This run uses the ASAP7 PDK with modified .lib files. The gates' delay, capacitance and power values were changed, so the results differ from those of the original ASAP7. The other PDK files (.lef, .gds, wire RC) are unchanged.

===== src/rtl/divider_ctrl_fsm_if.sv =====
// Command handshake between the MDU command decoder (master) and the divider controller (slave).
interface divider_ctrl_fsm_if;
   logic start;
   logic usigned_n;
   logic dividend_sign;
   logic busy;
   logic done;
   logic div_by_zero;

   modport master (
      output start,
      output usigned_n,
      output dividend_sign,
      input  busy,
      input  done,
      input  div_by_zero
   );

   modport slave (
      input  start,
      input  usigned_n,
      input  dividend_sign,
      output busy,
      output done,
      output div_by_zero
   );
endinterface


===== src/rtl/divider_ctrl_fsm.sv =====
// Sequencing controller for the carry-save SRT divider datapath: load, normalise,
// SRT iterations, conversion, sign correction and remainder de-normalisation.
module divider_ctrl_fsm #(
   parameter int PARALLELISM = 32,
   parameter int CW          = 6
) (
   input  logic              clk,
   input  logic              rst,
   divider_ctrl_fsm_if.slave cmd,
   input  logic              tc,
   input  logic              signS,
   input  logic [1:0]        magnitudeD,
   output logic              divisor_en,
   output logic              divisor_lShift,
   output logic              notDivisor_en,
   output logic              saveReminder,
   output logic              sumHMux_sel,
   output logic              sum_en,
   output logic              carry_en,
   output logic              csa_clear,
   output logic [1:0]        leftAddMux_sel,
   output logic [1:0]        rightAddMux_sel,
   output logic              QCorrectBitMux_sel,
   output logic              leftAddMode,
   output logic              rightAddMode,
   output logic              reminder_en,
   output logic              reminder_rShift,
   output logic              quotient_en,
   output logic              counterMux_sel,
   output logic              count_upDown,
   output logic              count_load,
   output logic              count_en,
   output logic              counterReg_en
);

   localparam logic [CW-1:0] NORM_MAX  = CW'(PARALLELISM);
   localparam logic [CW-1:0] ITER_LAST = CW'(PARALLELISM - 1);

   typedef enum logic [3:0] {
      IDLE,
      LOAD,
      NORM,
      ITER,
      CONV,
      CORR,
      DADJ,
      DENORM,
      DONE
   } state_t;

   state_t        state;
   logic [CW-1:0] iter;
   logic          busy_q;
   logic          done_q;
   logic          dbz_q;
   logic          usigned_q;
   logic          dsign_q;

   logic          unnormalised;
   logic          norm_shift;
   logic          corr_needed;

   // Divisor is normalised once its two top bits differ (01 or 10).
   assign unnormalised = (magnitudeD == 2'b00) || (magnitudeD == 2'b11);
   assign norm_shift   = unnormalised && (iter != NORM_MAX);
   // Unsigned: a negative partial remainder needs fixing; signed: it must follow the dividend sign.
   assign corr_needed  = usigned_q ? signS : (signS != dsign_q);

   assign cmd.busy        = busy_q;
   assign cmd.done        = done_q;
   assign cmd.div_by_zero = dbz_q;

   always_ff @(posedge clk) begin
      if (rst) begin
         state     <= IDLE;
         iter      <= '0;
         busy_q    <= 1'b0;
         done_q    <= 1'b0;
         dbz_q     <= 1'b0;
         usigned_q <= 1'b0;
         dsign_q   <= 1'b0;
      end else begin
         done_q <= 1'b0;
         unique case (state)
            IDLE: begin
               if (cmd.start) begin
                  state     <= LOAD;
                  busy_q    <= 1'b1;
                  dbz_q     <= 1'b0;
                  usigned_q <= cmd.usigned_n;
                  dsign_q   <= cmd.dividend_sign;
               end
            end
            LOAD: begin
               iter  <= '0;
               state <= NORM;
            end
            NORM: begin
               if (unnormalised) begin
                  if (iter == NORM_MAX) begin
                     // Still unnormalised after a full-width scan: divisor is zero.
                     dbz_q  <= 1'b1;
                     busy_q <= 1'b0;
                     done_q <= 1'b1;
                     state  <= DONE;
                  end else begin
                     iter <= iter + 1'b1;
                  end
               end else begin
                  iter  <= '0;
                  state <= ITER;
               end
            end
            ITER: begin
               iter <= iter + 1'b1;
               if (iter == ITER_LAST) begin
                  state <= CONV;
               end
            end
            CONV: begin
               state <= CORR;
            end
            CORR: begin
               state <= usigned_q ? DENORM : DADJ;
            end
            DADJ: begin
               state <= DENORM;
            end
            DENORM: begin
               if (tc) begin
                  busy_q <= 1'b0;
                  done_q <= 1'b1;
                  state  <= DONE;
               end
            end
            DONE: begin
               iter  <= '0;
               state <= IDLE;
            end
            default: begin
               state <= IDLE;
            end
         endcase
      end
   end

   always_comb begin
      divisor_en         = 1'b0;
      divisor_lShift     = 1'b0;
      notDivisor_en      = 1'b0;
      saveReminder       = 1'b0;
      sumHMux_sel        = 1'b0;
      sum_en             = 1'b0;
      carry_en           = 1'b0;
      csa_clear          = 1'b0;
      leftAddMux_sel     = 2'b00;
      rightAddMux_sel    = 2'b00;
      QCorrectBitMux_sel = 1'b0;
      leftAddMode        = 1'b0;
      rightAddMode       = 1'b0;
      reminder_en        = 1'b0;
      reminder_rShift    = 1'b0;
      quotient_en        = 1'b0;
      counterMux_sel     = 1'b0;
      count_upDown       = 1'b0;
      count_load         = 1'b0;
      count_en           = 1'b0;
      counterReg_en      = 1'b0;
      unique case (state)
         LOAD: begin
            divisor_en   = 1'b1;
            sumHMux_sel  = 1'b1;
            sum_en       = 1'b1;
            csa_clear    = 1'b1;
            count_load   = 1'b1;
            count_upDown = 1'b1;
         end
         NORM: begin
            count_upDown = 1'b1;
            if (norm_shift) begin
               divisor_lShift = 1'b1;
               count_en       = 1'b1;
            end else if (!unnormalised) begin
               // Counter holds s+1 here; keep it for the de-normalisation reload.
               counterReg_en = 1'b1;
               notDivisor_en = 1'b1;
            end
         end
         ITER: begin
            sum_en   = 1'b1;
            carry_en = 1'b1;
         end
         CONV: begin
            saveReminder = 1'b1;
            reminder_en  = 1'b1;
            rightAddMode = 1'b1;
            quotient_en  = 1'b1;
         end
         CORR: begin
            count_load     = 1'b1;
            counterMux_sel = 1'b1;
            if (corr_needed) begin
               // Remainder + divisor, quotient - 1.
               leftAddMux_sel  = 2'b10;
               reminder_en     = 1'b1;
               rightAddMux_sel = 2'b01;
               quotient_en     = 1'b1;
            end
         end
         DADJ: begin
            count_en = 1'b1;
         end
         DENORM: begin
            if (!tc) begin
               reminder_rShift = 1'b1;
               reminder_en     = 1'b1;
               count_en        = 1'b1;
            end
         end
         default: begin
         end
      endcase
   end

endmodule


===== src/flat_wrapper.sv =====
// flat-port wrapper written by rule: the top's interface ports become plain ports
module divider_ctrl_fsm_flat 
#(
   parameter int PARALLELISM = 32,
   parameter int CW          = 6
)
  (clk, rst, tc, signS, magnitudeD, divisor_en, divisor_lShift, notDivisor_en, saveReminder, sumHMux_sel, sum_en, carry_en, csa_clear, leftAddMux_sel, rightAddMux_sel, QCorrectBitMux_sel, leftAddMode, rightAddMode, reminder_en, reminder_rShift, quotient_en, counterMux_sel, count_upDown, count_load, count_en, counterReg_en, cmd_start, cmd_usigned_n, cmd_dividend_sign, cmd_busy, cmd_done, cmd_div_by_zero);
  divider_ctrl_fsm_if cmd_i ();
  input  logic clk;
  input  logic rst;
  input  logic tc;
  input  logic signS;
  input  logic [1:0] magnitudeD;
  output logic divisor_en;
  output logic divisor_lShift;
  output logic notDivisor_en;
  output logic saveReminder;
  output logic sumHMux_sel;
  output logic sum_en;
  output logic carry_en;
  output logic csa_clear;
  output logic [1:0] leftAddMux_sel;
  output logic [1:0] rightAddMux_sel;
  output logic QCorrectBitMux_sel;
  output logic leftAddMode;
  output logic rightAddMode;
  output logic reminder_en;
  output logic reminder_rShift;
  output logic quotient_en;
  output logic counterMux_sel;
  output logic count_upDown;
  output logic count_load;
  output logic count_en;
  output logic counterReg_en;
  input wire logic [$bits(cmd_i.start)-1:0] cmd_start;
  input wire logic [$bits(cmd_i.usigned_n)-1:0] cmd_usigned_n;
  input wire logic [$bits(cmd_i.dividend_sign)-1:0] cmd_dividend_sign;
  output wire logic [$bits(cmd_i.busy)-1:0] cmd_busy;
  output wire logic [$bits(cmd_i.done)-1:0] cmd_done;
  output wire logic [$bits(cmd_i.div_by_zero)-1:0] cmd_div_by_zero;
  assign cmd_i.start = cmd_start;
  assign cmd_i.usigned_n = cmd_usigned_n;
  assign cmd_i.dividend_sign = cmd_dividend_sign;
  assign cmd_busy = cmd_i.busy;
  assign cmd_done = cmd_i.done;
  assign cmd_div_by_zero = cmd_i.div_by_zero;
  divider_ctrl_fsm #(.PARALLELISM(PARALLELISM), .CW(CW)) u_core (.clk(clk), .rst(rst), .cmd(cmd_i), .tc(tc), .signS(signS), .magnitudeD(magnitudeD), .divisor_en(divisor_en), .divisor_lShift(divisor_lShift), .notDivisor_en(notDivisor_en), .saveReminder(saveReminder), .sumHMux_sel(sumHMux_sel), .sum_en(sum_en), .carry_en(carry_en), .csa_clear(csa_clear), .leftAddMux_sel(leftAddMux_sel), .rightAddMux_sel(rightAddMux_sel), .QCorrectBitMux_sel(QCorrectBitMux_sel), .leftAddMode(leftAddMode), .rightAddMode(rightAddMode), .reminder_en(reminder_en), .reminder_rShift(reminder_rShift), .quotient_en(quotient_en), .counterMux_sel(counterMux_sel), .count_upDown(count_upDown), .count_load(count_load), .count_en(count_en), .counterReg_en(counterReg_en));
endmodule

===== config.mk =====
export PLATFORM = asap7
export DESIGN_NAME = divider_ctrl_fsm_flat
export DESIGN_NICKNAME = d
export VERILOG_FILES = /design/src/rtl/divider_ctrl_fsm_if.sv /design/src/rtl/divider_ctrl_fsm.sv /design/src/flat_wrapper.sv
export SDC_FILE = /design/constraint.sdc
export NUM_CORES = 1
export LEC_CHECK = 0
export ABC_AREA = 1
export BUFFER_PORTS_ARGS = -buffer_cell BUFx2_ASAP7_75t_R
export CAP_MARGIN = 20
export CORE_MARGIN = 2.5
export CORE_UTILIZATION = 54
export CORNER = TC
export DETAILED_ROUTE_END_ITERATION = 10
export PLACE_DENSITY_LB_ADDON = 0.25
export SYNTH_ARGS = -nofsm -noshare
export SYNTH_HDL_FRONTEND = slang
export SYNTH_SLANG_ARGS = --single-unit
export TC_NLDM_LIB_FILES = /design/modified/asap7sc7p5t_AO_RVT_TT_nldm_211120.lib /design/modified/asap7sc7p5t_INVBUF_RVT_TT_nldm_220122.lib /design/modified/asap7sc7p5t_OA_RVT_TT_nldm_211120.lib /design/modified/asap7sc7p5t_SIMPLE_RVT_TT_nldm_211120.lib /design/modified/asap7sc7p5t_SEQ_RVT_TT_nldm_220123.lib

===== constraint.sdc =====
# times in ps, capacitances in fF
create_clock -name clk -period 265 [get_ports clk]
set_input_delay 53 -clock clk [delete_from_list [all_inputs] [get_ports clk]]
set_output_delay 53 -clock clk [all_outputs]
set_load 2 [all_outputs]

===== asap7_excerpts/config.mk =====
# Some lines of asap7/config.mk
# The design's config.mk overrides what is set with ?=.
export DONT_USE_CELLS          = *x1p*_ASAP7* *xp*_ASAP7*
export DONT_USE_CELLS          += SDF* ICG*
export IO_PLACER_H             ?= M4
export IO_PLACER_V             ?= M5
export PLACE_DENSITY ?= 0.60
export MIN_ROUTING_LAYER       ?= M2
export MIN_CLK_ROUTING_LAYER   ?= M4
export MAX_ROUTING_LAYER       ?= M7

===== asap7_excerpts/tech.lef =====
# Some lines of asap7/lef/asap7_tech_1x_201209.lef
LAYER M2
  TYPE ROUTING ;
  DIRECTION HORIZONTAL ;
  WIDTH 0.018 ;
  PITCH 0.045 0.036 ;
END M2
LAYER M3
  TYPE ROUTING ;
  DIRECTION VERTICAL ;
  PITCH 0.036 ;
  WIDTH 0.018 ;
END M3
LAYER M4
  TYPE ROUTING ;
  DIRECTION HORIZONTAL ;
  PITCH 0.048 ;
  WIDTH 0.024 ;
END M4
LAYER M5
  TYPE ROUTING ;
  DIRECTION VERTICAL ;
  PITCH 0.048 ;
  WIDTH 0.024 ;
END M5
LAYER M6
  TYPE ROUTING ;
  DIRECTION HORIZONTAL ;
  PITCH 0.064 ;
  WIDTH 0.032 ;
END M6
LAYER M7
  TYPE ROUTING ;
  DIRECTION VERTICAL ;
  PITCH 0.064 ;
  WIDTH 0.032 ;
  TYPE ROUTING ;
  DIRECTION VERTICAL ;
END M7
# Some lines of asap7/lef/asap7sc7p5t_28_R_1x_220121a.lef
SITE asap7sc7p5t
  CLASS CORE ;
  SIZE 0.054 BY 0.270 ;
END asap7sc7p5t

===== asap7_excerpts/setRC.tcl =====
# Some lines of asap7/setRC.tcl
# Resistance in kohm and capacitance in fF, per um of wire. Final timing uses extracted values instead.
set_layer_rc -layer M2 -resistance 4.62311E-02 -capacitance 1.84542E-01
set_layer_rc -layer M3 -resistance 3.63251E-02 -capacitance 1.53955E-01
set_layer_rc -layer M4 -resistance 2.03083E-02 -capacitance 1.89434E-01
set_layer_rc -layer M5 -resistance 1.93005E-02 -capacitance 1.71593E-01
set_layer_rc -layer M6 -resistance 1.18619E-02 -capacitance 1.76146E-01
set_layer_rc -layer M7 -resistance 1.25311E-02 -capacitance 1.47030E-01
set_wire_rc -signal -resistance 3.23151E-02 -capacitance 1.73323E-01
set_wire_rc -clock -resistance 5.13971E-02 -capacitance 1.44549E-01

===== asap7_excerpts/modified/cells.lib =====
/* modified .lib: these are not the original PDK's values */
/* Excerpt of the modified library that the flow read. Cells: for some kinds of gate, the type with
   the most total area after synthesis of the first run. Some cells of the worst setup path after
   synthesis of the first run are included. Delay tables are given for some arcs of that path, cut
   to the rows and columns near its slews and loads. Further tables are examples, with their first
   few index points only. Units and nominal conditions, the same in each file, are given once. Other
   cells, attributes and tables are omitted. */
/* /design/modified/asap7sc7p5t_AO_RVT_TT_nldm_211120.lib (modified) */
library (asap7sc7p5t_AO_RVT_TT_nldm_211120) {
  delay_model : table_lookup;
  capacitive_load_unit (1,ff);
  leakage_power_unit : "1pW";
  time_unit : "1ps";
  voltage_unit : "1V";
  nom_voltage : 0.7;
  lu_table_template (delay_template_7x7_x1) {
    variable_1 : input_net_transition;
    variable_2 : total_output_net_capacitance;
  }
  power_lut_template (power_template_7x7_x1) {
    variable_1 : input_transition_time;
    variable_2 : total_output_net_capacitance;
  }
  cell (AOI21x1_ASAP7_75t_R) {
    area : 0.11664;
    leakage_power () {
      value : 102.837;
    }
    pin (Y) {
      direction : output;
      function : "(!A1 * !B) + (!A2 * !B)";
      timing () {
        related_pin : "A1";
        timing_sense : negative_unate;
        timing_type : combinational;
        cell_rise (delay_template_7x7_x1) {
          index_1 ("5, 10");
          index_2 ("0.36, 0.72, 1.44");
          values ( \
            "5.26335, 6.24767, 8.13901", \
            "6.06675, 7.04173, 8.94438" \
          );
        }
      }
      internal_power () {
        related_pin : "B";
        when : "(!A1 * !A2)";
        rise_power (power_template_7x7_x1) {
          index_1 ("5, 10, 20");
          index_2 ("0.36, 0.72, 1.44");
          values ( \
            "0.205462, 0.208659, 0.21256", \
            "0.200809, 0.204785, 0.208382", \
            "0.200597, 0.200547, 0.201795" \
          );
        }
      }
    }
    pin (A1) {
      direction : input;
      capacitance : 1.21265;
    }
    pin (A2) {
      direction : input;
      capacitance : 1.04999;
    }
    pin (B) {
      direction : input;
      capacitance : 1.23646;
    }
  }
}
/* /design/modified/asap7sc7p5t_INVBUF_RVT_TT_nldm_220122.lib (modified) */
library (asap7sc7p5t_INVBUF_RVT_TT_nldm_211120) {
  lu_table_template (delay_template_7x7_x1) {
    variable_1 : input_net_transition;
    variable_2 : total_output_net_capacitance;
  }
  cell (BUFx2_ASAP7_75t_R) {
    area : 0.0729;
    leakage_power () {
      value : 145.976;
    }
    pin (Y) {
      direction : output;
      function : "A";
      timing () {
        related_pin : "A";
        timing_sense : positive_unate;
        timing_type : combinational;
        cell_fall (delay_template_7x7_x1) {
          index_1 ("5, 10");
          index_2 ("2.88, 5.76, 11.52");
          values ( \
            "13.7713, 17.1395, 23.3336", \
            "14.8638, 18.2324, 24.4268" \
          );
        }
      }
    }
    pin (A) {
      direction : input;
      capacitance : 0.475508;
    }
  }
  cell (INVx1_ASAP7_75t_R) {
    area : 0.04374;
    leakage_power () {
      value : 45.0197;
    }
    pin (Y) {
      direction : output;
      function : "!A";
      timing () {
        related_pin : "A";
        timing_sense : negative_unate;
        timing_type : combinational;
        cell_fall (delay_template_7x7_x1) {
          index_1 ("20, 40");
          index_2 ("0.72, 1.44");
          values ( \
            "9.80292, 12.9731", \
            "12.8709, 17.2879" \
          );
        }
      }
    }
    pin (A) {
      direction : input;
      capacitance : 0.52074;
    }
  }
}
/* /design/modified/asap7sc7p5t_OA_RVT_TT_nldm_211120.lib (modified) */
library (asap7sc7p5t_OA_RVT_TT_nldm_211120) {
  lu_table_template (delay_template_7x7_x1) {
    variable_1 : input_net_transition;
    variable_2 : total_output_net_capacitance;
  }
  cell (OA211x2_ASAP7_75t_R) {
    area : 0.11664;
    leakage_power () {
      value : 251.929;
    }
    pin (Y) {
      direction : output;
      function : "(A1 * B * C) + (A2 * B * C)";
      timing () {
        related_pin : "A1";
        timing_sense : positive_unate;
        timing_type : combinational;
        cell_rise (delay_template_7x7_x1) {
          index_1 ("5, 10");
          index_2 ("1.44, 2.88");
          values ( \
            "28.9146, 33.5162", \
            "30.4633, 35.0707" \
          );
        }
      }
    }
    pin (A1) {
      direction : input;
      capacitance : 0.390474;
    }
    pin (A2) {
      direction : input;
      capacitance : 0.413526;
    }
    pin (B) {
      direction : input;
      capacitance : 0.31505;
    }
    pin (C) {
      direction : input;
      capacitance : 0.323563;
    }
  }
}
/* /design/modified/asap7sc7p5t_SIMPLE_RVT_TT_nldm_211120.lib (modified) */
library (asap7sc7p5t_SIMPLE_RVT_TT_nldm_211120) {
  lu_table_template (delay_template_7x7_x1) {
    variable_1 : input_net_transition;
    variable_2 : total_output_net_capacitance;
  }
  power_lut_template (power_template_7x7_x1) {
    variable_1 : input_transition_time;
    variable_2 : total_output_net_capacitance;
  }
  cell (AND3x1_ASAP7_75t_R) {
    area : 0.08748;
    leakage_power () {
      value : 165.246;
    }
    pin (Y) {
      direction : output;
      function : "(A * B * C)";
      timing () {
        related_pin : "A";
        timing_sense : positive_unate;
        timing_type : combinational;
        cell_fall (delay_template_7x7_x1) {
          index_1 ("5, 10, 20");
          index_2 ("0.72, 1.44, 2.88");
          values ( \
            "8.83917, 10.5366, 13.6466", \
            "10.0065, 11.7043, 14.8231", \
            "12.1288, 13.8413, 16.9727" \
          );
        }
      }
    }
    pin (A) {
      direction : input;
      capacitance : 0.684116;
    }
    pin (B) {
      direction : input;
      capacitance : 0.641497;
    }
    pin (C) {
      direction : input;
      capacitance : 0.640656;
    }
  }
  cell (NAND2x1_ASAP7_75t_R) {
    area : 0.08748;
    leakage_power () {
      value : 83.9367;
    }
    pin (Y) {
      direction : output;
      function : "(!A) + (!B)";
      timing () {
        related_pin : "B";
        timing_sense : negative_unate;
        timing_type : combinational;
        cell_rise (delay_template_7x7_x1) {
          index_1 ("10, 20, 40");
          index_2 ("2.88, 5.76");
          values ( \
            "16.3764, 26.3093", \
            "19.4803, 29.3693", \
            "25.7021, 35.9619" \
          );
        }
      }
      internal_power () {
        related_pin : "B";
        rise_power (power_template_7x7_x1) {
          index_1 ("5, 10");
          index_2 ("0.72, 1.44, 2.88");
          values ( \
            "0.16675, 0.173383, 0.178755", \
            "0.16019, 0.165387, 0.171398" \
          );
        }
      }
    }
    pin (A) {
      direction : input;
      capacitance : 0.772343;
    }
    pin (B) {
      direction : input;
      capacitance : 0.772458;
    }
  }
  cell (NOR2x1_ASAP7_75t_R) {
    area : 0.08748;
    leakage_power () {
      value : 77.9597;
    }
    pin (Y) {
      direction : output;
      function : "(!A * !B)";
      timing () {
        related_pin : "A";
        timing_sense : negative_unate;
        timing_type : combinational;
        cell_rise (delay_template_7x7_x1) {
          index_1 ("5, 10");
          index_2 ("0.72, 1.44");
          values ( \
            "9.97086, 12.985", \
            "11.5862, 14.6242" \
          );
        }
      }
    }
    pin (A) {
      direction : input;
      capacitance : 1.12152;
    }
    pin (B) {
      direction : input;
      capacitance : 1.13924;
    }
  }
  cell (OR3x1_ASAP7_75t_R) {
    area : 0.08748;
    leakage_power () {
      value : 104.714;
    }
    pin (Y) {
      direction : output;
      function : "(A) + (B) + (C)";
      timing () {
        related_pin : "C";
        timing_sense : positive_unate;
        timing_type : combinational;
        cell_fall (delay_template_7x7_x1) {
          index_1 ("10, 20, 40");
          index_2 ("1.44, 2.88, 5.76");
          values ( \
            "33.9776, 40.1658, 50.8388", \
            "36.1445, 42.3071, 53.0149", \
            "40.0167, 46.222, 56.8996" \
          );
        }
      }
    }
    pin (A) {
      direction : input;
      capacitance : 0.656575;
    }
    pin (B) {
      direction : input;
      capacitance : 0.613899;
    }
    pin (C) {
      direction : input;
      capacitance : 0.614216;
    }
  }
  cell (TIELOx1_ASAP7_75t_R) {
    area : 0.04374;
    leakage_power () {
      value : 2.64894;
    }
    pin (L) {
      direction : output;
      function : "0";
    }
  }
  cell (XNOR2x2_ASAP7_75t_R) {
    area : 0.16038;
    leakage_power () {
      value : 321.69;
    }
    pin (Y) {
      direction : output;
      function : "(A * B) + (!A * !B)";
      timing () {
        related_pin : "A";
        timing_sense : positive_unate;
        timing_type : combinational;
        when : "B";
        cell_rise (delay_template_7x7_x1) {
          index_1 ("5, 10");
          index_2 ("1.44, 2.88");
          values ( \
            "25.0254, 29.2488", \
            "26.3449, 30.5677" \
          );
        }
      }
    }
    pin (A) {
      direction : input;
      capacitance : 0.768397;
    }
    pin (B) {
      direction : input;
      capacitance : 0.742875;
    }
  }
}
/* /design/modified/asap7sc7p5t_SEQ_RVT_TT_nldm_220123.lib (modified) */
library (asap7sc7p5t_SEQ_RVT_TT_nldm_220123) {
  lu_table_template (delay_template_7x7) {
    variable_1 : input_net_transition;
    variable_2 : total_output_net_capacitance;
  }
  power_lut_template (passive_power_template_7x1) {
    variable_1 : input_transition_time;
  }
  cell (DFFHQNx1_ASAP7_75t_R) {
    area : 0.2916;
    leakage_power () {
      value : 243.521;
    }
    pin (QN) {
      direction : output;
      function : "IQN";
      timing () {
        related_pin : "CLK";
        timing_sense : non_unate;
        timing_type : rising_edge;
        cell_rise (delay_template_7x7) {
          index_1 ("5, 10, 20");
          index_2 ("2.88, 5.76, 11.52");
          values ( \
            "62.0827, 75.9226, 100.503", \
            "63.8849, 77.7229, 102.303", \
            "67.2741, 81.1132, 105.693" \
          );
        }
      }
    }
    pin (CLK) {
      direction : input;
      capacitance : 0.360799;
      internal_power () {
        when : "(!D * !QN)";
        fall_power (passive_power_template_7x1) {
          index_1 ("5, 10");
          values ( \
            "0.504977, 0.501956" \
          );
        }
      }
    }
    pin (D) {
      direction : input;
      capacitance : 0.424705;
    }
    ff (IQN,IQNN) {
      clocked_on : "CLK";
      next_state : "!D";
    }
  }
}

The following results are with the modified .lib, not the original.
After elaboration in Yosys (flattened, before gate mapping). Index checks and enable logic that the tools add are counted.

Flip-flop bits (word level): 15. Input port bits: 9. Output and inout port bits: 26. Word-level logic and storage cells: 90.

$add $sub $neg: 1. Equal/unequal tests: 20. Mux-type cells: 46. Reduce and logical (&&, ||, !) cells: 16.

Operators by type and width (number): 4-bit case mux with 8 select lines (1); 1-bit two-way mux (28); 4-bit two-way mux (5); 6-bit case mux with 3 select lines (1); 4-bit by 3-bit == test with 1-bit output (second input constant) (4); 6-bit two-way mux (2); 1-bit case mux with 3 select lines (3); 4-bit by 2-bit == test with 1-bit output (second input constant) (2); 4-bit AND reduction (2); 2-bit OR reduction (4); 6-bit by 1-bit adder with 6-bit output (second input constant) (1); 6-bit by 5-bit == test with 1-bit output (second input constant) (1); 6-bit == test (second input constant) (1); 2-bit two-way mux (3); 2-bit by 1-bit inequality test with 1-bit output (second input constant) (3); 3-bit inequality test (second input constant) (2); 6-bit inequality test (second input constant) (1); 1-bit case mux with 2 select lines (3); 3-bit nonzero test (2); 5-bit AND reduction (1); 4-bit by 1-bit == test with 1-bit output (second input constant) (1); 4-bit == test (second input constant) (1); 4-bit logical NOT (1); 2-bit inequality test (second input constant) (2); 7 further kinds (8).

Depth between registers and ports, before layout. Gate-level depths: netlist of the first run.

Depth after elaboration: 5. Mapped depth: 8. Mapped depth without buffers: 8.

Least setup slack after synthesis of the first run. OpenSTA, ideal clock, no wires.

Path kind: reg-to-output. From: reg u_core.state[2]. To: out reminder_en. Data arrival time: 182.7 ps. Required time: 212.0 ps. Path slack: 29.3 ps. Cell stages (with the launch flop): 7. Buffers on the path: 1. Cells stage by stage: DFFHQNx1 -> INVx2 -> NAND2x1 -> INVx1 -> AND3x1 -> BUFx2 -> OR3x1.

Word-level cells in the longest chain between the ends: 2. Elaborated cells on any way between the ends: 4. Those cells by class: eq/ne: 3; mux: 1.

RTL lines: start: declaration (line divider_ctrl_fsm.sv:51) `state_t state;`; start signal: assignment (line divider_ctrl_fsm.sv:124) `state <= usigned_q ? DENORM : DADJ;`; 4-bit by 3-bit == test with 1-bit output (line divider_ctrl_fsm.sv:169) `unique case (state)`; 1-bit case mux with 3 select lines (*) (line divider_ctrl_fsm.sv:169); end: declaration (line flat_wrapper.sv:27) `output logic reminder_en;`.

Mark *: on every way between the ends. The rest lies on a longest branch, timed or not.

Final worst setup path of the first run.
From: reg u_core.iter[5]. To: out count_en.

Word-level cells in the longest chain between the ends: 4.

RTL lines: start: declaration (line divider_ctrl_fsm.sv:52) `logic [CW-1:0] iter;`; start signal: assignment (line divider_ctrl_fsm.sv:107) `iter <= iter + 1'b1;`; start signal: assignment (line divider_ctrl_fsm.sv:115) `iter <= iter + 1'b1;`; 6-bit inequality test (line divider_ctrl_fsm.sv:65) `assign norm_shift = unnormalised && (iter != NORM_MAX);`; 1-bit logical AND (line divider_ctrl_fsm.sv:65); 1-bit two-way mux (line divider_ctrl_fsm.sv:180) `if (norm_shift) begin`; 1-bit case mux with 3 select lines (line divider_ctrl_fsm.sv:169); end: declaration (line flat_wrapper.sv:33) `output logic count_en;`.

No other way between the ends.

Cells and area after synthesis of the first run, for the excerpt's cell types.
Cells by type: DFFHQNx1 (number 15, area 4.374 sq um); AOI21x1 (number 19, area 2.216 sq um); NAND2x1 (number 24, area 2.100 sq um); INVx1 (number 25, area 1.094 sq um); BUFx2 (number 14, area 1.021 sq um); AND3x1 (number 11, area 0.962 sq um); NOR2x1 (number 6, area 0.525 sq um); OA211x2 (number 2, area 0.233 sq um); OR3x1 (number 2, area 0.175 sq um); XNOR2x2 (number 1, area 0.160 sq um); TIELOx1 (number 1, area 0.044 sq um); other types (17) (number 47, area 5.161 sq um); all cells (number 167, area 18.065 sq um).

Cell delays on the worst setup path before layout of the first run. OpenSTA, ideal clock, no wires.

Path kind: reg-to-output. Launch clock arrival: 0.0 ps.

Arcs: DFFHQNx1 (pins CLK->QN, transitions rise->rise, slew at the input 0.0 ps, fanout 5, load 4.08 fF, arc delay 66.0 ps, output arrival 66.0 ps); INVx2 (pins A->Y, transitions rise->fall, slew at the input 48.8 ps, fanout 4, load 2.64 fF, arc delay 17.2 ps, output arrival 83.2 ps); NAND2x1 (pins B->Y, transitions fall->rise, slew at the input 19.0 ps, fanout 4, load 3.18 fF, arc delay 20.2 ps, output arrival 103.4 ps); INVx1 (pins A->Y, transitions rise->fall, slew at the input 29.7 ps, fanout 2, load 1.37 fF, arc delay 14.7 ps, output arrival 118.1 ps); AND3x1 (pins A->Y, transitions fall->fall, slew at the input 15.9 ps, fanout 1, load 0.48 fF, arc delay 10.7 ps, output arrival 128.8 ps); BUFx2 (pins A->Y, transitions fall->fall, slew at the input 4.3 ps, fanout 5, load 5.42 fF, arc delay 16.6 ps, output arrival 145.4 ps); OR3x1 (pins C->Y, transitions fall->fall, slew at the input 14.4 ps, fanout 1, load 2.00 fF, arc delay 37.3 ps, output arrival 182.7 ps).

Data arrival time: 182.7 ps. Required time: 212.0 ps. Path slack: 29.3 ps.

The following results are with the modified .lib, not the original.
==> results of run 1 <==
[worst paths after layout]
kind	endpoint	slack [ps]	cells past startpoint
max	count_en	7	6
min	u_core.cmd.div_by_zero$_SDFFE_PP0P_	41	2
max reg2reg	u_core.iter[5]$_SDFFE_PP0P_	53	8
min reg2reg	u_core.cmd.busy$_SDFFE_PP0P_	50	1
[synthesized netlist by cell type, drive strengths merged]
cell type / n / share of area [%]
XOR2: 1 / 0.89
NAND3: 3 / 2.7
NAND2: 25 / 12
AO31: 2 / 2.6
OAI21: 1 / 0.65
AND2: 11 / 5.6
AOI21: 19 / 12
TIELO: 1 / 0.24
AO21: 12 / 5.8
NOR2: 8 / 4.5
INV: 31 / 8.2
AND4: 2 / 1.2
OR3: 2 / 0.97
OA211: 2 / 1.3
AOI211: 2 / 1.9
OA21: 1 / 0.56
XNOR2: 1 / 0.89
AND3: 11 / 5.3
DFFHQN: 15 / 24
BUF: 17 / 7.7
[stage by stage]
step                cell area [sq um]  hold WS (ps)  total power, W  instances  util, %
floorplan                       18.20         47.87       0.0003247        170        -
global placement                20.59         48.95       0.0003764        228    66.60
detailed placement              20.59         50.69       0.0003793        228    66.60
CTS                             21.01         41.37       0.0004337        232    67.97
global route                    21.07         40.52       0.0004495        232    68.16
finish                          21.07         41.41       0.0004308        232    68.16
[worst reg2reg max path: stages (launching register included)]
cell	delay [ps]
DFFHQNx1	68
INVx1	20
AND2x2	16
NAND3x1	22
INVx1	27
AOI21x1	19
INVx2	17
NAND2x1	14
AOI21x1	7
[cells in the final DEF (no fill, tap or decap)]
cell / Yosys / routed
BUFx2: 14 / 33
INVx1: 25 / 25
NAND2x1: 24 / 23
AOI21x1: 19 / 19
DFFHQNx1: 15 / 15
AO21x1: 12 / 12
AND3x1: 11 / 11
AND2x2: 10 / 10
NOR2x1: 6 / 6
BUFx3: 1 / 5
INVx2: 4 / 4
TIELOx1: 1 / 4
NAND3x1: 3 / 3
NAND2x2: 1 / 2
NOR2x2: 2 / 2
INVx3: 2 / 2
AOI211x1: 2 / 2
OR3x1: 2 / 2
OA211x2: 2 / 2
AO31x2: 2 / 2
AND4x2: 1 / 1
XNOR2x2: 1 / 1
AND2x4: 1 / 1
AND4x1: 1 / 1
OA21x2: 1 / 1
OAI21x1: 1 / 1
XOR2x2: 1 / 1
BUFx10: 0 / 1
[cells by family after synthesis]
family	count (synthesis)	synth area share, %
and+or+nand+nor	62	32.77
buffers and inverters	48	15.90
AOI/OAI and AO/OA	39	25.10
DFF	15	24.21
xor gates and xnor gates	2	1.776
other	1	0.2421
[layout make-up]
cell class,instances,share of cell area [%]
timing repair buffer,35,12.46
tap,40,5.536
multi-input combinational,103,51.42
clock buffer,4,2.007
inverter,31,6.990
sequential,15,20.76
tie,4,0.8304
[registers in the layout, summed over array words and instances (netlist names)]
name,cells
u_core.dsign_q,1
u_core.state,4
u_core.cmd.busy,1
u_core.cmd.done,1
u_core.usigned_q,1
u_core.cmd.div_by_zero,1
u_core.iter,6
[layer usage]
metal / vias to the layer above / GRT usage (%)
M7: - / 0
M6: 0 / 0
M5: 0 / 1.299
M4: 22 / 2.018
M3: 69 / 8.888
M2: 681 / 7.655
M1: 562 / -
[power breakdown]
| group | switching (W) | internal, W | leakage, nW | total (W) |
|---|---|---|---|---|
| clock network | 0.0000193 | 0.0000353 | 0.547 | 0.0000546 |
| registers | 0.00000666 | 0.0000803 | 3.53 | 0.0000870 |
| logic | 0.000166 | 0.000123 | 16.7 | 0.000289 |
| total | 0.000192 | 0.000238 | 20.7 | 0.000431 |
==> results_dict.tcl, run 1 <==
set metrics [dict create \
    finClkSkew_ps 2.359 \
    wl_per_cell_um 1.647 \
    wl_um 382 \
    drtPass1Iterations 3 \
    worst_slack_ps 7.446 \
    cts_tree "done" \
    fin_crit_sh_pct 97.19 \
    die_h_um 10.78 \
    grt_max_degree 13 \
    path_max_fanout 5 \
    slew_viol_final 0 \
    fmax_ghz 3.883 \
    syn_avg_cell_area_sq_um 0.1082 \
    synthCells 167 \
    num_vias 1334 \
    top_layer "M5" \
    dr_wl_m4_um 44 \
    crit_arrival_ps 205 \
    required_ps 212 \
    slowest_stage "DFFHQNx1" \
    grt-ovfl-total 0 \
    detail_route.iter0.violations 20 \
    irDropWorstVdd_mv 11.25 \
    cts.sinks 15 \
    cp_slowest_stage_delay_ps 67 \
    hp-class "primary input to register" \
    finalCriticalPeriod_ps 257.6 \
    track_usage_pct 4.110 \
    maxSlewHeadroom_pct 85.04 \
    seq_area_sq_um 4.374 \
    insertion_delay_ps 26 \
    fillCellCount 195 \
    finalSetupViolCount 0 \
    clockBufferDepth 2 \
    multi_input_area_sq_um 10.83 \
    startpoint "u_core.iter[5]$_SDFFE_PP0P_" \
    yosys_warnings 1 \
    drc 0 \
    die_w_um 10.78 \
    path_cells "INVx1 > AND2x2 > NAND3x1 > AND2x2 > OR3x1 > BUFx2" \
    insertedDiodeCount 0 \
    setup_tns_ps 0 \
    power_density_nw_per_um2 20450 \
    cp_top_family "simple AND/OR/NAND/NOR gates" \
    numCtsBuffers 3 \
    dp_hpwl_um 341.3 \
    hold_viol 0 \
    m3_length_um 187 \
    crit_buf_inv 2 \
    area_delta_synth_final_pct 16.62 \
    worstSetupPathType "register to primary output" \
    end_kind "primary output" \
    r2r_start "u_core.iter[5]$_SDFFE_PP0P_" \
    tightest_slew_ps 47.88 \
    io_pins 35 \
    via_per_inst 5.750 \
    cts.repair_timing.setup_buffer_count 0 \
    ys_ff_latch 15 \
    wl_m2_um 129 \
    cap_viol_max_count 0 \
    nets 202 \
    hold_buffers 0 \
    drive_above_1_share_pct 35.42 \
    yosysSeqAreaShare_pct 24.21 \
    ys_types 28 \
    h-tree-depth 1 \
    synth_area_sq_um 18.07 \
    holdCritStartpoint "rst" \
    setup.worst_path.start_class "register" \
    p_leak_nw 20.75 \
    cts-root-buf "BUFx2" \
    grt_pass1_vias 1370 \
    initial_core_util_pct 58.44 \
    worst_path_most_repeated_cell "AND2x2" \
    pre_cts_slack_ps 38.22 \
    die_area_sq_um 116.3 \
    rows 20 \
    fp.coreArea_sq_um 30.91 \
    gp_congestion 0.4813 \
    status "completed" \
    io_buffers 30 \
    grt_setup_unrepaired "no" \
    antenna_left 0 \
    post_cts_resized 0 \
    cts.clk_slew.worst_paths_ps 17 \
    grt_pass1_wl_um 615 \
]
(Power assumes the default switching activity.)
==> inputs of run 2 (changes only) <==
==> constraint.sdc (replaced) <==
# times in ps, capacitances in fF
create_clock -name clk -period 265 [get_ports clk]
set_input_delay 13.25 -clock clk [delete_from_list [all_inputs] [get_ports clk]]
set_output_delay 13.25 -clock clk [all_outputs]
set_load 2 [all_outputs]
The following results are with the modified .lib, not the original.
==> run 2 against run 1 <==
Net effect:
- global-route usage about the same
- highest routed layer unchanged
- clock power decreased by 2%
- worst setup slack improved by 15 ps
- sequential share of layout area is 0.23 points higher
- non-clock buffer count down 2
- critical path depth unchanged
- routed wire length decreased by 0.26%
- sequential cell count unchanged
- via count up 0.22%
- hold slack got worse by 39 ps
- register-to-register slack got worse by 4 ps
==> results_dict.tcl, run 2 (same netlist as run 1, synthesis figures left out) <==
set metrics [dict create \
    whs_ps 1.934 \
    p_total_w 0.0004244 \
    utilization_pct 67.41 \
    fmax_ghz 4.125 \
    end_kind "primary output" \
    slew_viol_final 0 \
    num_vias 1337 \
    regMostFlops "u_core.iter" \
    die_w_um 10.78 \
    path_cells "INVx2 > NAND2x1 > INVx1 > AND3x1 > OR3x1 > BUFx2" \
    dp_hpwl_um 334.1 \
    internal_power_w 0.0002329 \
    wl_um 381 \
    maxSlewHeadroom_pct 75.63 \
    layout_commonest_cell "BUFx2" \
    comb_power_share_pct 66.2 \
    die_h_um 10.78 \
    insertedDiodeCount 0 \
    drive_above_1_share_pct 34.21 \
    crit_arrival_ps 229 \
    nets 200 \
    setup.worst_path.start_class "register" \
    finClkSkew_ps 1.658 \
    io_buffers 30 \
    cts.clk_slew.worst_paths_ps 15 \
    fin_crit_sh_pct 91.48 \
    track_usage_pct 4.160 \
    initial_core_util_pct 58.44 \
    irDropWorstVdd_mv 12.41 \
    drtPass1Iterations 2 \
    p_leak_nw 20.31 \
    hold_depth 2 \
    switching_share_pct 45.12 \
    area_delta_synth_final_pct 15.33 \
    cp_slowest_stage_delay_ps 75 \
    worstSetupPathType "register to primary output" \
    grt_max_degree 13 \
    cts_tree "done" \
    hp-class "primary input to register" \
    final_cell_count_no_fill 230 \
    die_area_sq_um 116.3 \
    gp_congestion 0.4755 \
    power_density_nw_per_um2 20370 \
    cts.repair_timing.setup_buffer_count 0 \
    hold_buffers 0 \
    cts.sinks 15 \
    r2r.worst_path.cells 7 \
    power_frac_clock_pct 12.6 \
    setup_tns_ps 0 \
    slowest_stage "DFFHQNx1" \
    dpl.cell_count 226 \
    top_regs "u_core.iter: 6 flops, u_core.state: 4 flops" \
    path_max_fanout 5 \
    clockBufferDepth 2 \
    tightest_slew_ps 77.98 \
    rows 20 \
    via_per_inst 5.813 \
    seqPwrFrac_pct 21.2 \
    grt_setup_unrepaired "no" \
    finalCriticalPeriod_ps 242.4 \
    p_sw_w 0.0001915 \
    fillCellCount 189 \
    grt-ovfl-total 0 \
    fp.coreArea_sq_um 30.91 \
    insertion_delay_ps 26 \
    post_cts_resized 0 \
    h-tree-depth 1 \
    io_pins 35 \
    required_ps 252 \
    drc 0 \
    layout_common_cells "33 x BUFx2, 25 x INVx1, 24 x NAND2x1, 19 x AOI21x1, 15 x DFFHQNx1" \
    finalSetupViolCount 0 \
    cts-root-buf "BUFx2" \
    cap_viol_max_count 0 \
    status "completed" \
    detail_route.iter0.violations 22 \
    antenna_left 0 \
    numCtsBuffers 3 \
    grt_pass1_vias 1294 \
    hold_viol 0 \
    wl_per_cell_um 1.657 \
    largest_reg_flops 6 \
    grt_pass1_wl_um 611 \
]
==> run 2: cell types whose count changed in the layout (fill, tap and decap cells not counted) <==
cell,before,now
NAND2x1,23,24
BUFx3,5,3
NAND2x2,2,1
==> run 2: critical path, delay by kind of cell (launching register included) <==
kind	cells	cell delay, ps
simple gates	3	76
flops	1	75
buf+inv	3	51
==> run 2: final timing paths <==
check | start | endpoint | slack (ps)
setup reg to reg | u_core.state[2]$_SDFFE_PP0P_ | u_core.iter[1]$_SDFFE_PP0P_ | 50
hold reg to reg | u_core.cmd.busy$_SDFFE_PP0P_ | u_core.cmd.busy$_SDFFE_PP0P_ | 50
hold / removal | rst | u_core.iter[5]$_SDFFE_PP0P_ | 2
setup / recovery | u_core.state[2]$_SDFFE_PP0P_ | reminder_en | 23
==> run 2: area by class of cell <==
type	instances	area [sq um]	share of cell area, %
clock buffers	4	0.4228	2.029
inverters	31	1.473	7.068
multi-input cells	103	10.77	51.71
flip-flops and latches	15	4.374	20.99
well taps	40	1.166	5.598
tie cells	4	0.1750	0.8397
repair buffers	33	2.449	11.76
==> run 2: layer usage <==
metal,GRT usage (%),routed length [um],up-vias
M4,2.726,49,24
M7,0,0,-
M2,7.756,126,680
M6,0,0,0
M3,8.485,185,75
M1,-,-,558
M5,1.299,18,0
==> run 2: power by group through the flow <==
| stage | sequential (W) | clock, W | combinational [W] |
|---|---|---|---|
| global placement | 0.0000912 | 0 | 0.000279 |
| floorplan | 0.0000912 | 0 | 0.000234 |
| global route | 0.0000906 | 0.0000571 | 0.000295 |
| detailed placement | 0.0000920 | 0 | 0.000282 |
| finish | 0.0000899 | 0.0000536 | 0.000281 |
| CTS | 0.0000899 | 0.0000546 | 0.000284 |
==> run 2: stage by stage <==
stage               instance area, sq um  setup WS [ps]
global route                       20.83          13.05
CTS                                20.83          22.90
finish                             20.83          22.58
global placement                   20.41          51.83
detailed placement                 20.41          46.20
floorplan                          18.20          60.65
==> inputs of run 3 (changes only) <==
BUFFER_PORTS_ARGS = -buffer_cell BUFx4_ASAP7_75t_R   (was -buffer_cell BUFx2_ASAP7_75t_R)
The following results are with the modified .lib, not the original.
==> run 3 against run 2 <==
Net effect:
- total power up 2.2%
- via count up 4.3%
- critical endpoint unchanged
- maximum frequency down 0.90%
- largest cell class unchanged
- largest power group unchanged
==> results_dict.tcl, run 3 (same netlist as run 1, synthesis figures left out) <==
set metrics [dict create \
    post_cts_resized 0 \
    track_usage_pct 4.103 \
    seqPwrFrac_pct 20.7 \
    setup.worst_path.start_class "register" \
    grt_pass1_wl_um 601 \
    dpl.cell_count 226 \
    comb_power_share_pct 70.9 \
    cp_slowest_stage_delay_ps 74 \
    io_buffers 30 \
    status "completed" \
    num_vias 1394 \
    fillCellCount 185 \
    irDropWorstVdd_mv 9.951 \
    postLayoutCellArea_sq_um 21.67 \
    gp_congestion 0.4796 \
    switching_share_pct 44.53 \
    io_pins 35 \
    antenna_left 0 \
    grt_max_degree 13 \
    crit_buf_inv 3 \
    layout_common_cells "30 x BUFx4, 25 x INVx1, 24 x NAND2x1, 19 x AOI21x1, 15 x DFFHQNx1" \
    dp_hpwl_um 333.2 \
    multi_input_area_sq_um 10.77 \
    setup_tns_ps 0 \
    rows 20 \
    cp_top_family "simple AND/OR/NAND/NOR gates" \
    area_delta_synth_final_pct 19.93 \
    fin_crit_sh_pct 92.31 \
    wl_um 382 \
    via_per_inst 6.035 \
    cts_tree "done" \
    path_max_fanout 5 \
    crit_arrival_ps 231 \
    drtPass1Iterations 2 \
    grt_setup_unrepaired "no" \
    die_area_sq_um 116.3 \
    worstSetupPathType "register to primary output" \
    slowest_stage "DFFHQNx1" \
    largest_reg_flops 6 \
    p_sw_w 0.0001932 \
    numCtsBuffers 3 \
    cts-root-buf "BUFx2" \
    initial_core_util_pct 58.44 \
    h-tree-depth 1 \
    detail_route.iter0.violations 12 \
    cap_viol_max_count 0 \
    seq_area_sq_um 4.374 \
    nets 201 \
    die_h_um 10.78 \
    insertedDiodeCount 0 \
    power_frac_clock_pct 8.4 \
    cts.clk_slew.worst_paths_ps 17 \
    cts.sinks 15 \
    end_kind "primary output" \
    insertion_delay_ps 26 \
    regMostFlops "u_core.iter" \
    drc 0 \
    whs_ps 6.870 \
    finalSetupViolCount 0 \
    fmax_ghz 4.088 \
    layout_commonest_cell "BUFx4" \
    drive_above_1_share_pct 34.55 \
    place_area_sq_um 21.29 \
    finalCriticalPeriod_ps 244.6 \
    p_total_w 0.0004340 \
    hold_viol 0 \
    internal_power_w 0.0002407 \
    maxSlewHeadroom_pct 75.24 \
    grt-ovfl-total 0 \
    tightest_slew_ps 79.22 \
    finClkSkew_ps 1.723 \
    clockBufferDepth 2 \
    fp.coreArea_sq_um 30.91 \
    wl_per_cell_um 1.654 \
    die_w_um 10.78 \
    hp-class "primary input to register" \
    slew_viol_final 0 \
    final_cell_count_no_fill 231 \
    power_density_nw_per_um2 20030 \
    required_ps 252 \
    p_leak_nw 22.51 \
    path_cells "INVx2 > NAND2x1 > INVx1 > AND3x1 > OR3x1 > BUFx4" \
    grt_pass1_vias 1243 \
    top_regs "u_core.iter: 6 flops, u_core.state: 4 flops" \
]
==> run 3: cell types whose count changed in the layout (fill, tap and decap cells not counted), sizes merged <==
cell  before  now
INV       31   32
==> run 3: cell type report <==
class                   count  share of cell area [%]
clock buffers               3                   1.009
clock inverters             1                  0.4038
inverters                  31                   6.797
multi-input cells         103                   49.73
flip-flops and latches     15                   20.19
well taps                  40                   5.384
tie cells                   4                  0.8075
repair buffers             34                   15.68
==> run 3: path summary, 6_finish.rpt <==
kind | startpoint | to | slack, ps | depth (start not counted)
setup reg to reg | u_core.iter[5]$_SDFFE_PP0P_ | u_core.iter[1]$_SDFFE_PP0P_ | 49 | 8
hold reg to reg | u_core.cmd.busy$_SDFFE_PP0P_ | u_core.cmd.busy$_SDFFE_PP0P_ | 50 | 1
hold / removal | rst | u_core.iter[5]$_SDFFE_PP0P_ | 7 | 3
setup / recovery | u_core.state[2]$_SDFFE_PP0P_ | reminder_en | 20 | 6
==> run 3: layer usage <==
metal,up-vias,GRT usage (%),wire (um)
M7,-,0,0
M6,0,0,0
M5,0,1.010,16
M4,25,2.655,48
M3,91,8.378,185
M2,718,7.897,131
M1,560,-,-
==> run 3: through the flow <==
step / worst slack [ps] / util, %
after floorplan: 60.65 / -
after global placement: 52.47 / 68.87
after detailed placement: 48.24 / 68.87
after CTS: 21.48 / 70.09
after global routing: 12.06 / 70.09
final: 20.38 / 70.09
==> run 3: tightest hold or removal path, delay by kind of cell <==
kind / cells / cell delay (ps)
AOI/OAI and AO/OA: 1 / 6
buffers and inverters: 2 / 28
==> run 3: timing repair <==
action / 4_1_cts / 5_1_grt
setup buffers: 0 / 0
endpoints found under the hold margin: 7 / 0
hold buffers: 1 / 0
==> run 3: power by group through the flow <==
stage	sequential [W]	clock, W	combinational, W
final	0.0000897	0.0000366	0.000308
after global routing	0.0000902	0.0000393	0.000321
after detailed placement	0.0000916	0	0.000308
after CTS	0.0000897	0.0000372	0.000310
after global placement	0.0000912	0	0.000306
after floorplan	0.0000912	0	0.000234
